### config.mk
export PLATFORM = ihp-sg13g2
export DESIGN_NAME = multiplier_flat
export DESIGN_NICKNAME = d
export VERILOG_FILES = /design/src/rtl/multiplier_if.sv /design/src/rtl/multiplier.sv /design/src/flat_wrapper.sv
export SDC_FILE = /design/constraint.sdc
export NUM_CORES = 1
export LEC_CHECK = 0
export ABC_AREA = 1
export BUFFER_PORTS_ARGS = -buffer_cell sg13g2_buf_2
export CAP_MARGIN = 5
export CORE_ASPECT_RATIO = 2
export CORE_MARGIN = 20
export CORE_UTILIZATION = 25
export CTS_CLUSTER_DIAMETER = 200
export DETAILED_ROUTE_END_ITERATION = 16
export RECOVER_POWER = 50
export SLEW_MARGIN = 20
export SYNTH_ARGS = -nofsm -noshare
export SYNTH_HDL_FRONTEND = slang
export SYNTH_SLANG_ARGS = --single-unit
### constraint.sdc
create_clock -name clk -period 5.1 [get_ports clk]
set_input_delay 1.02 -clock clk [delete_from_list [all_inputs] [get_ports clk]]
set_output_delay 1.02 -clock clk [all_outputs]
set_load 0.03 [all_outputs]
### src/rtl/multiplier_if.sv
// Start/ready handshake and operand/result bus of the shift-add multiply-accumulate unit.
interface multiplier_if #(
  parameter int unsigned WIDTH = 8
);
  logic               sign;
  logic               start;
  logic [WIDTH-1:0]   multiplicand;
  logic [WIDTH-1:0]   multiplier;
  logic [WIDTH-1:0]   addend;
  logic [2*WIDTH-1:0] product;
  logic               ready;
  logic               busy;

  modport master (
    output sign, start, multiplicand, multiplier, addend,
    input  product, ready, busy
  );

  modport slave (
    input  sign, start, multiplicand, multiplier, addend,
    output product, ready, busy
  );
endinterface

### src/rtl/multiplier.sv
// Sequential shift-add multiply-accumulate: product = multiplicand * multiplier + addend,
// unsigned or two's complement, one partial product per cycle over WIDTH cycles.
module multiplier #(
  parameter int unsigned WIDTH = 8
) (
  input  logic        clk,
  input  logic        reset,
  multiplier_if.slave bus
);

  localparam int unsigned PW = 2 * WIDTH;
  localparam int unsigned CW = $clog2(WIDTH + 1);

  typedef enum logic [1:0] {IDLE, RUN, FIX, DONE} state_t;

  state_t          state_q, state_d;
  logic [PW-1:0]   mcand_q;
  logic [WIDTH-1:0] mult_q;
  logic [PW-1:0]   acc_q;
  logic [PW-1:0]   addend_q;
  logic [PW-1:0]   product_q;
  logic [CW-1:0]   bits_q;
  logic            neg_q;
  logic            ready_q;
  logic            busy_q;

  logic [WIDTH-1:0] mcand_mag_c;
  logic [WIDTH-1:0] mult_mag_c;
  logic [PW-1:0]    addend_ext_c;
  logic [PW-1:0]    acc_signed_c;

  // Operand magnitudes; -2^(W-1) maps to 2^(W-1), which still fits unsigned in WIDTH bits.
  always_comb begin
    mcand_mag_c  = bus.multiplicand;
    mult_mag_c   = bus.multiplier;
    addend_ext_c = {{WIDTH{1'b0}}, bus.addend};
    if (bus.sign && bus.multiplicand[WIDTH-1]) begin
      mcand_mag_c = WIDTH'(0) - bus.multiplicand;
    end
    if (bus.sign && bus.multiplier[WIDTH-1]) begin
      mult_mag_c = WIDTH'(0) - bus.multiplier;
    end
    if (bus.sign) begin
      addend_ext_c = {{WIDTH{bus.addend[WIDTH-1]}}, bus.addend};
    end
  end

  always_comb begin
    acc_signed_c = acc_q;
    if (neg_q) begin
      acc_signed_c = PW'(0) - acc_q;
    end
  end

  always_ff @(posedge clk) begin
    if (reset) begin
      state_q <= IDLE;
    end else begin
      state_q <= state_d;
    end
  end

  // Start restarts from any state; otherwise step RUN -> FIX -> DONE -> IDLE.
  always_comb begin
    state_d = state_q;
    if (bus.start) begin
      state_d = RUN;
    end else begin
      case (state_q)
        RUN:     if (bits_q == CW'(1)) state_d = FIX;
        FIX:     state_d = DONE;
        DONE:    state_d = IDLE;
        default: state_d = IDLE;
      endcase
    end
  end

  always_ff @(posedge clk) begin
    if (reset) begin
      mcand_q   <= '0;
      mult_q    <= '0;
      acc_q     <= '0;
      addend_q  <= '0;
      product_q <= '0;
      bits_q    <= '0;
      neg_q     <= 1'b0;
      ready_q   <= 1'b0;
      busy_q    <= 1'b0;
    end else begin
      ready_q <= (state_d == DONE);
      busy_q  <= (state_d == RUN) || (state_d == FIX);
      if (bus.start) begin
        mcand_q  <= {{WIDTH{1'b0}}, mcand_mag_c};
        mult_q   <= mult_mag_c;
        addend_q <= addend_ext_c;
        neg_q    <= bus.sign & (bus.multiplicand[WIDTH-1] ^ bus.multiplier[WIDTH-1]);
        acc_q    <= '0;
        bits_q   <= CW'(WIDTH);
      end else begin
        case (state_q)
          RUN: begin
            if (mult_q[0]) begin
              acc_q <= acc_q + mcand_q;
            end
            mcand_q <= {mcand_q[PW-2:0], 1'b0};
            mult_q  <= {1'b0, mult_q[WIDTH-1:1]};
            bits_q  <= bits_q - CW'(1);
          end
          FIX:     product_q <= acc_signed_c + addend_q;
          default: ;
        endcase
      end
    end
  end

  assign bus.product = product_q;
  assign bus.ready   = ready_q;
  assign bus.busy    = busy_q;

endmodule

### src/flat_wrapper.sv
// flat-port wrapper written by rule: the top's interface ports become plain ports
module multiplier_flat 
#(
  parameter int unsigned WIDTH = 8
)
  (clk, reset, bus_sign, bus_start, bus_multiplicand, bus_multiplier, bus_addend, bus_product, bus_ready, bus_busy);
  multiplier_if #(.WIDTH(WIDTH)) bus_i ();
  input  logic clk;
  input  logic reset;
  input wire logic [$bits(bus_i.sign)-1:0] bus_sign;
  input wire logic [$bits(bus_i.start)-1:0] bus_start;
  input wire logic [$bits(bus_i.multiplicand)-1:0] bus_multiplicand;
  input wire logic [$bits(bus_i.multiplier)-1:0] bus_multiplier;
  input wire logic [$bits(bus_i.addend)-1:0] bus_addend;
  output wire logic [$bits(bus_i.product)-1:0] bus_product;
  output wire logic [$bits(bus_i.ready)-1:0] bus_ready;
  output wire logic [$bits(bus_i.busy)-1:0] bus_busy;
  assign bus_i.sign = bus_sign;
  assign bus_i.start = bus_start;
  assign bus_i.multiplicand = bus_multiplicand;
  assign bus_i.multiplier = bus_multiplier;
  assign bus_i.addend = bus_addend;
  assign bus_product = bus_i.product;
  assign bus_ready = bus_i.ready;
  assign bus_busy = bus_i.busy;
  multiplier #(.WIDTH(WIDTH)) u_core (.clk(clk), .reset(reset), .bus(bus_i));
endmodule
==> results of run 1 <==
## sequential cells by signal (all words and copies together) (netlist names)
signal / cells
u_core.mult_q: 8
u_core.bus.ready: 1
u_core.state_q: 2
u_core.mcand_q: 16
u_core.bus.product: 16
u_core.neg_q: 1
u_core.addend_q: 9
u_core.acc_q: 16
u_core.bus.busy: 1
u_core.bits_q: 4
## Yosys cell counts, types with 4 or more instances
cell	number
a21oi_1	63
a22oi_1	21
buf_1	20
dfrbpq_1	74
inv_1	64
nand2_1	102
nand2b_1	9
nand3_1	37
nand3b_1	11
nor2_1	40
nor2b_1	7
nor3_1	4
o21ai_1	64
xnor2_1	42
xor2_1	13
## area by class of cell
class	instances	area, um2	share of cell area
Clock buffer	17	749	0.0754
Clock inverter	6	32.7	0.00329
Sequential cell	74	3630	0.365
Tie cell	74	537	0.0540
Timing Repair Buffer	73	575	0.0579
Multi-Input combinational cell	430	4060	0.409
Inverter	65	356	0.0358
## tightest hold or removal path, cell delays in order, from the launching register on
cell	delay, ps
dfrbpq_1	180
nand3_1	50
nand2_1	50
## stage by stage
| step | hold slack, ps | std cells | setup WS (ps) |
|---|---|---|---|
| 3_3_place_gp | 299 | 716 | 2890 |
| 2_1_floorplan | 276 | 667 | 3050 |
| 6_report | 302 | 739 | 2840 |
| 5_1_grt | 322 | 739 | 2590 |
| 3_5_place_dp | 300 | 716 | 2860 |
| 4_1_cts | 309 | 739 | 2840 |
## cell families after synthesis
family,after synthesis
simple gates,224
compound gates,151
buf+inv,89
flops,74
xor+xnor,55
other cells,1
## worst paths after layout
kind,from,end,slack (ps)
max,u_core.acc_q[0],u_core.bus.product[15],2840
min,u_core.mult_q[7],u_core.mult_q[7],300
max reg2reg,u_core.acc_q[0],u_core.bus.product[15],2840
min reg2reg,u_core.mult_q[7],u_core.mult_q[7],300
## report_power, final
part,total [mW],internal (mW),switching [mW]
Clock,0.668,0.472,0.194
Sequential,0.819,0.809,0.00974
Combinational,0.0914,0.0332,0.0582
## layer usage
layer   GRT usage  up-vias
Metal1          -     2230
Metal3     0.0578       46
Metal4          0        0
Metal5          0        -
Metal2      0.120     1725
## cells in the final DEF, fill, tap and decap left out, types with 16 or more instances in the layout
cell,count
buf_1,48
buf_16,16
dfrbpq_1,74
a22oi_1,21
a21oi_1,63
nand2_1,102
inv_1,70
nand3_1,37
buf_2,25
nor2_1,40
xnor2_1,42
tiehi,74
o21ai_1,64
==> summary.md, run 1 <==
| Metric | Value |
|---|---|
| Tap cells | `0` |
| Final period utilization | `0.443` |
| Average size of a mapped cell | `14.0 um2` |
| Max-fanout violation count | `1` |
| Worst skew pair latency | `300 ps` |
| Post-layout util | `0.305` |
| CTS root buf | `buf_8` |
| CP max stage cell | `dfrbpq_1` |
| Seq/Total Area, Yosys | `0.437` |
| Reg clk slew, reported paths | `30 ps` |
| H-tree levels | `4` |
| Metal4 wire length | `232 um` |
| Crit-path max FO | `6` |
| Final ANT Viol Nets | `0` |
| Critical-path cell list | `nor2_2, nand3_1, nand3b_1, nor2_2, inv_2, o21ai_1, a21oi_2, a21oi_2, nand2_2, o21ai_1, xnor2_1, xnor2_1, nand3_1, nand2_2, nand2_2, nand2_1, nand2b_2, nor2b_2, nor2b_2` |
| CTS Buffer Depth | `2` |
| Compound-cell area share of the yosys netlist | `0.172` |
| Crit path kind | `reg2reg` |
| RSZ-0062 raised after global routing | `false` |
| Starting Density | `0.255` |
| HPWL Detailed | `12,600 um` |
| Layout area overhead | `19.8%` |
| Final Power | `1.58 mW` |
| Wirelength, routed | `15,400 um` |
| CP Capture Type | `flip-flop` |
| Fin area | `9940 um2` |
| Multiplexer share of the synthesized area | `0` |
| Postcts setup bufs | `0` |
| PD cells | `159 nW/um2` |
| Io pins | `46` |
| FILL cells | `2,257` |
| Peak Freq | `443 MHz` |
| Critical path's most frequent cell | `nand2_2` |
| Yosys cell types | `30` |
| Vias in the first global route | `3,878` |
| Final setup TNS | `0 ps` |
| WP depth | `19` |
| Die height | `298 um` |
| Final #Nets | `763` |
| Worst min-delay path class | `reg2reg` |
| Iter 0 DRT Violations | `193` |
| Drc violations | `0` |
| Initial antenna violation count | `0` |
| Top delay family on crit path | `simple AND/OR/NAND/NOR gates` |
| Relative slew slack | `0.845` |
| Placed cell area | `9200 um2` |
| Status | `finished, violations left` |
| Vias | `4,001` |
| Metal3 wire length | `5760 um` |
| Violated checks | `fanout limit` |
| Minimum clock period after layout | `2260 ps` |
| Grt ovf | `0` |
| Max VDD drop | `5.76 mV` |
| CTS tree | `done` |
| Final setup viols | `0` |
| Least-Margin Pin Slew | `388 ps` |
| Synth area leader | `dfrbpq_1` |
| GPL Wtd Cong | `0.501` |
| Main combinational cell family by area after synthesis | `simple AND/OR/NAND/NOR gates` |
| Clock Skew | `9.51 ps` |
| Via-to-Cell Ratio | `5.41` |
| Endpoints failing hold | `0` |
| Xor/xnor share of the synthesized area | `0.0962` |
| Share of layout cells above drive strength 1 | `0.0731` |
| Die span in x | `169 um` |
| Syn. warnings | `1` |
| CTS buffer count | `17` |
| Synth top area share | `0.437` |
| Total GRT Usage | `0.0427` |
| R2R cell count | `19` |
| Drt pass-1 iters | `4` |
| Hold Path Stages | `2` |
| Core box area | `32,600 um2` |
| Post-cts hold buffer count | `0` |
| Max cap viols | `0` |
| Die ar. | `50,200 um2` |
| Row count | `67` |
| Port Buffers | `45` |
| Max layer used | `Metal4` |
| Static Leak | `1440 nW` |
| Synthesized instance count | `594` |
| Synth area leaders | `dfrbpq_1 44%, nand2_1 8.9%, xnor2_1 7.3%` |
| Routed len/inst | `20.8 um` |
| First-pass GRT wire length | `24,200 um` |
| Metal2 WL | `9390 um` |
| Data required, critical path | `5280 ps` |
| Clock Sink Count | `74` |
| Post-CTS Resized | `0` |
| Pin count of the biggest net entering global routing | `17` |
| Synthesized area | `8300 um2` |
| Slew Viols, Final | `0` |
| WP buf/inv | `1` |
| CP arrival | `2430 ps` |
| Ant. Diodes | `0` |
| CP Launch Type | `flip-flop` |
| Simple-gate share of the synthesized area | `0.223` |
| Top FF cell, synth | `dfrbpq_1` |
| Slowest cell delay on critical path | `220 ps` |
| Register bit count reported by yosys | `74` |
No activity file was read; power rests on OpenSTA's default activity.
==> run 2, diff against run 1 <==
==> constraint.sdc (replaced) <==
create_clock -name clk -period 2.3 [get_ports clk]
set_input_delay 0.46 -clock clk [delete_from_list [all_inputs] [get_ports clk]]
set_output_delay 0.46 -clock clk [all_outputs]
set_load 0.03 [all_outputs]
==> summary.md, run 2 (synthesis results as in run 1) <==
| Metric | Value |
|---|---|
| Reg area | `3630 um2 (about the same)` |
| Layout area overhead | `22.6% (was 19.8%)` |
| Status | `finished, violations left (unchanged)` |
| Total GRT Usage | `0.0434 (was 0.0427)` |
| Static Leak | `1430 nW (was 1440 nW)` |
| CTS root buf | `buf_8 (unchanged)` |
| Max cap viols | `0 (unchanged)` |
| Relative slew slack | `0.829 (was 0.845)` |
| RSZ-0062 raised after global routing | `true (was false)` |
| CTS Buffer Depth | `2 (unchanged)` |
| Die ar. | `50,200 um2 (unchanged)` |
| HPWL Detailed | `12,800 um (was 12,600 um)` |
| H-tree levels | `4 (unchanged)` |
| Data required, critical path | `2480 ps (was 5280 ps)` |
| Row count | `67 (unchanged)` |
| Placed cell area | `9240 um2 (was 9200 um2)` |
| Critical-path cell list | `inv_1, nand3_1, nand3b_1, nor2_2, inv_2, o21ai_1, a21oi_2, a21oi_2, nand2_2, o21ai_1, buf_1, xnor2_1, xnor2_1, nand3_1, nand3_1, nand2_1, nand2b_2, nor2b_2, nor2b_2 (was nor2_2, nand3_1, nand3b_1, nor2_2, inv_2, o21ai_1, a21oi_2, a21oi_2, nand2_2, o21ai_1, xnor2_1, xnor2_1, nand3_1, nand2_2, nand2_2, nand2_1, nand2b_2, nor2b_2, nor2b_2)` |
| Core box area | `32,600 um2 (unchanged)` |
| PD cells | `345 nW/um2 (was 159 nW/um2)` |
| Post-layout util | `0.312 (was 0.305)` |
| CP arrival | `2440 ps (was 2430 ps)` |
| CTS buffer count | `17 (unchanged)` |
| GPL Wtd Cong | `0.504 (was 0.501)` |
| Pin count of the biggest net entering global routing | `17 (unchanged)` |
| CP Launch Type | `flip-flop (unchanged)` |
| Slew Viols, Final | `0 (unchanged)` |
| R2R cell count | `19 (unchanged)` |
| Share of layout cells above drive strength 1 | `0.0834 (was 0.0731)` |
| Tap cells | `0 (unchanged)` |
| Minimum clock period after layout | `2260 ps (about the same)` |
| Violated checks | `fanout limit (unchanged)` |
| Worst min-delay path class | `reg2reg (unchanged)` |
| Initial antenna violation count | `0 (unchanged)` |
| Vias in the first global route | `3,921 (was 3,878)` |
| Routed len/inst | `20.5 um (was 20.8 um)` |
| Endpoints failing hold | `0 (unchanged)` |
| Fin area | `10,200 um2 (was 9940 um2)` |
| First-pass GRT wire length | `24,700 um (was 24,200 um)` |
| Commonest non-fill, non-tap cell in the layout | `nand2_1 (unchanged)` |
| Area of the multi-input gates | `4090 um2 (was 4060 um2)` |
| Crit path kind | `reg2reg (unchanged)` |
| Crit path launch | `u_core.acc_q[2] (was u_core.acc_q[0])` |
| Commonest non-fill, non-tap cells in the layout | `98 x nand2_1, 74 x buf_1, 74 x tiehi (was 102 x nand2_1, 74 x dfrbpq_1, 74 x tiehi)` |
| Die height | `298 um (unchanged)` |
| Setup slack, reg-to-reg | `40 ps (was 2840 ps)` |
| Drc violations | `0 (unchanged)` |
| Least-Margin Pin Slew | `428 ps (was 388 ps)` |
| Final #Nets | `791 (was 763)` |
| Worst skew pair latency | `300 ps (about the same)` |
| CP Capture Type | `flip-flop (unchanged)` |
| FILL cells | `2,252 (was 2,257)` |
| Clock Sink Count | `74 (unchanged)` |
| CP Capture Point | `u_core.bus.product[15] (unchanged)` |
| Hold Path Stages | `2 (unchanged)` |
| Max-fanout violation count | `1 (unchanged)` |
| Vias | `4,162 (was 4,001)` |
| Die span in x | `169 um (unchanged)` |
| Iter 0 DRT Violations | `185 (was 193)` |
| Starting Density | `0.255 (unchanged)` |
| CTS tree | `done (unchanged)` |
| Wirelength, routed | `15,800 um (was 15,400 um)` |
| Critical path's most frequent cell | `nand3_1 (was nand2_2)` |
| Reg2reg start | `u_core.acc_q[2] (was u_core.acc_q[0])` |
| Port Buffers | `45 (unchanged)` |
| Ant. Diodes | `0 (unchanged)` |
| Slowest cell delay on critical path | `200 ps (was 220 ps)` |
| Crit-path max FO | `4 (was 6)` |
| Reg clk slew, reported paths | `30 ps (about the same)` |
| Max VDD drop | `3.20 mV (was 5.76 mV)` |
| Final period utilization | `0.983 (was 0.443)` |
| Final ANT Viol Nets | `0 (unchanged)` |
| Final setup viols | `0 (unchanged)` |
| Clock Skew | `15.9 ps (was 9.51 ps)` |
| Peak Freq | `442 MHz (was 443 MHz)` |
| Grt ovf | `0 (unchanged)` |
| Via-to-Cell Ratio | `5.43 (was 5.41)` |
| CP max stage cell | `dfrbpq_1 (unchanged)` |
| Drt pass-1 iters | `4 (unchanged)` |
| Io pins | `46 (unchanged)` |
| Capturing point of the worst reg2reg path | `u_core.bus.product[15] (unchanged)` |
-- run 2: cell count changes in the layout (fill, tap and decap cells not counted), sizes merged --
cell and delta:
buf +28
-- run 2: worst min-delay path by stage --
stage	startpoint	end	slack, ps
finish	u_core.bus.product[8]	u_core.bus.product[8]	310
global route	bus_addend[6]	u_core.addend_q[6]	290
CTS	bus_addend[5]	u_core.addend_q[5]	290
detailed placement	u_core.bus.product[4]	u_core.bus.product[4]	300
global placement	u_core.bus.product[10]	u_core.bus.product[10]	300
floorplan	u_core.mult_q[7]	u_core.mult_q[7]	280
-- run 2: critical path, delay by kind of cell, from the launching register on --
family | cells | cell delay, ps
and+or+nand+nor | 10 | 980
AOI/OAI and AO/OA | 4 | 470
xor gates and xnor gates | 2 | 260
buffers and inverters | 3 | 220
DFF | 1 | 200
-- run 2: cell type report --
cell class                      count  area share
Clock buffer                       17      0.0737
Clock inverter                      6     0.00321
Inverter                           65      0.0350
Multi-Input combinational cell    430       0.402
Sequential cell                    74       0.357
Tie cell                           74      0.0528
Timing Repair Buffer              101      0.0769
-- run 2: timing repair --
action,4_1_cts,5_1_grt
hold endpoints to repair,0,0
setup endpoints to repair,0,5
resized for setup,0,9
setup buffers,0,23
hold buffers,0,0
-- run 2: power by group --
group	internal, mW	switching [mW]
registers	1.79	0.0220
clock network	1.05	0.432
logic	0.0789	0.134
total	2.92	0.588
-- run 2: per-stage QoR --
| step | instances | worst slack [ps] | total power [mW] | TNS, ps | hold slack (ps) |
|---|---|---|---|---|---|
| floorplan | 667 | 247 | 1.97 | 0 | 276 |
| global placement | 721 | 172 | 2.03 | 0 | 298 |
| detailed placement | 721 | 121 | 2.04 | 0 | 304 |
| CTS | 744 | 93.4 | 3.54 | 0 | 286 |
| global route | 767 | -160 | 3.63 | -352 | 291 |
| finish | 767 | 39.5 | 3.51 | 0 | 308 |
-- run 2: layer usage --
metal | routed length [um] | vias up | GRT usage
Metal1 | - | 2288 | -
Metal2 | 9120 | 1779 | 0.121
Metal3 | 5810 | 95 | 0.0585
Metal4 | 822 | 0 | 0.00135
Metal5 | 0 | - | 0
==> run 3, diff against run 2 <==
--- a/config.mk
+++ b/config.mk
@@ -13,6 +13,7 @@
 export CORE_UTILIZATION = 25
 export CTS_CLUSTER_DIAMETER = 200
 export DETAILED_ROUTE_END_ITERATION = 16
+export GPL_TIMING_DRIVEN = 0
 export RECOVER_POWER = 50
 export SLEW_MARGIN = 20
 export SYNTH_ARGS = -nofsm -noshare
==> summary.md, run 3 (synthesis results as in run 1) <==
| Metric | Value |
|---|---|
| Status | `finished, violations left (unchanged)` |
| Violated checks | `fanout limit, setup timing (was fanout limit)` |
| Hold WS | `299 ps (was 308 ps)` |
| PD cells | `341 nW/um2 (was 345 nW/um2)` |
| Internal Power | `2.93 mW (was 2.92 mW)` |
| Placed cell area | `9370 um2 (was 9240 um2)` |
| CTS Buffer Depth | `2 (unchanged)` |
| R2R cell count | `19 (unchanged)` |
| Final ANT Viol Nets | `0 (unchanged)` |
| Minimum clock period after layout | `2370 ps (was 2260 ps)` |
| Crit path kind | `reg2reg (unchanged)` |
| Final setup viols | `3 (was 0)` |
| Die span in x | `169 um (unchanged)` |
| Via-to-Cell Ratio | `5.53 (was 5.43)` |
| Relative slew slack | `0.878 (was 0.829)` |
| H-tree levels | `4 (unchanged)` |
| First-pass GRT wire length | `27,300 um (was 24,700 um)` |
| HP Start | `u_core.mult_q[7] (was u_core.bus.product[8])` |
| Port Buffers | `43 (was 45)` |
| Die height | `298 um (unchanged)` |
| Wirelength, routed | `17,900 um (was 15,800 um)` |
| Data required, critical path | `2480 ps (about the same)` |
| Row count | `67 (unchanged)` |
| Reg clk slew, reported paths | `30 ps (about the same)` |
| Max VDD drop | `3.41 mV (was 3.20 mV)` |
| Share of layout cells above drive strength 1 | `0.104 (was 0.0834)` |
| Final #Nets | `805 (was 791)` |
| Hold Path Sink | `u_core.mult_q[7] (was u_core.bus.product[8])` |
| Hold Path Stages | `2 (unchanged)` |
| Io pins | `46 (unchanged)` |
| FILL cells | `2,241 (was 2,252)` |
| Pin count of the biggest net entering global routing | `17 (unchanged)` |
| Crit-path max FO | `6 (was 4)` |
| Final period utilization | `1.03 (was 0.983)` |
| Vias in the first global route | `4,064 (was 3,921)` |
| Clock Skew | `8.19 ps (was 15.9 ps)` |
| CTS tree | `done (unchanged)` |
| Drc violations | `0 (unchanged)` |
| Power share of the clock group | `0.422 (about the same)` |
| Tap cells | `0 (unchanged)` |
| Static Leak | `1420 nW (was 1430 nW)` |
| Reg2reg start | `u_core.acc_q[0] (was u_core.acc_q[2])` |
| Sw Share | `0.172 (was 0.168)` |
| CTS buffer count | `17 (unchanged)` |
| GPL Wtd Cong | `0.501 (was 0.504)` |
| Layout area overhead | `25.0% (was 22.6%)` |
| Endpoints failing hold | `0 (unchanged)` |
| Grt ovf | `0 (unchanged)` |
| Setup slack, reg-to-reg | `-70 ps (was 40 ps)` |
| Final Power | `3.54 mW (was 3.51 mW)` |
| Die ar. | `50,200 um2 (unchanged)` |
| Drt pass-1 iters | `4 (unchanged)` |
| Clock Sink Count | `74 (unchanged)` |
| HPWL Detailed | `14,500 um (was 12,800 um)` |
| Post-cts hold buffer count | `0 (unchanged)` |
| Commonest non-fill, non-tap cell in the layout | `nand2_1 (unchanged)` |
| Initial antenna violation count | `0 (unchanged)` |
| Max-fanout violation count | `1 (unchanged)` |
| Slew Viols, Final | `0 (unchanged)` |
| Routed len/inst | `23.0 um (was 20.5 um)` |
| Vias | `4,318 (was 4,162)` |
| CTS root buf | `buf_8 (unchanged)` |
| CP Launch Type | `flip-flop (unchanged)` |
| Iter 0 DRT Violations | `206 (was 185)` |
| Logic pwr share | `0.064 (was 0.061)` |
| Switching pwr | `0.609 mW (was 0.588 mW)` |
| Sequential share of power | `0.514 (was 0.518)` |
| Peak Freq | `421 MHz (was 442 MHz)` |
| Worst skew pair latency | `300 ps (about the same)` |
| CP arrival | `2550 ps (was 2440 ps)` |
| Post-layout util | `0.318 (was 0.312)` |
| Least-Margin Pin Slew | `305 ps (was 428 ps)` |
| Worst min-delay path class | `reg2reg (unchanged)` |
| Capturing point of the worst reg2reg path | `u_core.bus.product[15] (unchanged)` |
| Max cap viols | `0 (unchanged)` |
| Ant. Diodes | `0 (unchanged)` |
| Commonest non-fill, non-tap cells in the layout | `90 x nand2_1, 84 x buf_1, 74 x tiehi (was 98 x nand2_1, 74 x buf_1, 74 x tiehi)` |
| Fin area | `10,400 um2 (was 10,200 um2)` |
| CP Capture Type | `flip-flop (unchanged)` |
| RSZ-0062 raised after global routing | `true (unchanged)` |
| Total GRT Usage | `0.0496 (was 0.0434)` |
| Core box area | `32,600 um2 (unchanged)` |
| Starting Density | `0.255 (unchanged)` |
| Final setup margin | `-72.5 ps (was 39.5 ps)` |
==> run 3: cell count changes in the layout (fill, tap and decap cells not counted), moves of 2 or more <==
cell     change
buf_8        +2
nand2_1      -8
nand2_2      +8
buf_1       +10
a21oi_2      +2
a21oi_1      -2
==> run 3: worst max path at each step <==
stage                                from  slack, ps                      to
after floorplan           u_core.acc_q[1]        250  u_core.bus.product[15]
after global placement       u_core.neg_q         40  u_core.bus.product[15]
after detailed placement     u_core.neg_q       -180  u_core.bus.product[15]
after CTS                 u_core.acc_q[1]          1  u_core.bus.product[15]
after global routing      u_core.acc_q[0]       -270  u_core.bus.product[15]
final                     u_core.acc_q[0]        -70  u_core.bus.product[15]
==> run 3: area by class of cell <==
class,instances,area (um2),area share
Sequential cell,74,3630,0.350
Clock inverter,6,32.7,0.00315
Buffer,23,192,0.0185
Tie cell,74,537,0.0518
Inverter,65,357,0.0345
Multi-Input combinational cell,430,4140,0.399
Clock buffer,17,749,0.0723
Timing Repair Buffer,92,733,0.0707
==> run 3: timing repair <==
item	4_1_cts	5_1_grt
gates resized for setup	10	13
setup endpoints to repair	4	8
setup buffers	8	20
pin swaps	7	22
==> run 3: worst max-delay path: stages (launching register included) <==
cell	delay (ps)
dfrbpq_1	180
buf_8	80
nor2_2	70
nand3_1	150
nand3b_1	180
nor2_2	90
inv_2	30
o21ai_1	140
a21oi_2	110
a21oi_2	100
nand2_2	70
o21ai_1	180
xnor2_1	160
xnor2_1	170
nand3_1	180
nand3_1	110
nand2_1	80
nand2b_2	30
nor2b_2	100
nor2b_2	30
==> run 3: through the flow <==
step | instances | setup slack [ps] | setup TNS (ps)
6_report | 781 | -72.5 | -101
5_1_grt | 781 | -269 | -753
3_5_place_dp | 731 | -181 | -480
3_3_place_gp | 710 | 37.1 | 0
4_1_cts | 762 | 1.30 | 0
2_1_floorplan | 667 | 247 | 0
==> run 3: routing by layer <==
metal   GRT usage  wire [um]
Metal2      0.149      10800
Metal3     0.0597       5980
Metal4          0       1190
Metal5          0          0
==> run 3: power groups by stage <==
stage | combinational, mW | clock, mW | sequential (mW)
final | 0.226 | 1.49 | 1.82
after global routing | 0.254 | 1.57 | 1.82
after CTS | 0.220 | 1.51 | 1.82
after detailed placement | 0.216 | 0 | 1.83
after global placement | 0.202 | 0 | 1.83
after floorplan | 0.145 | 0 | 1.83
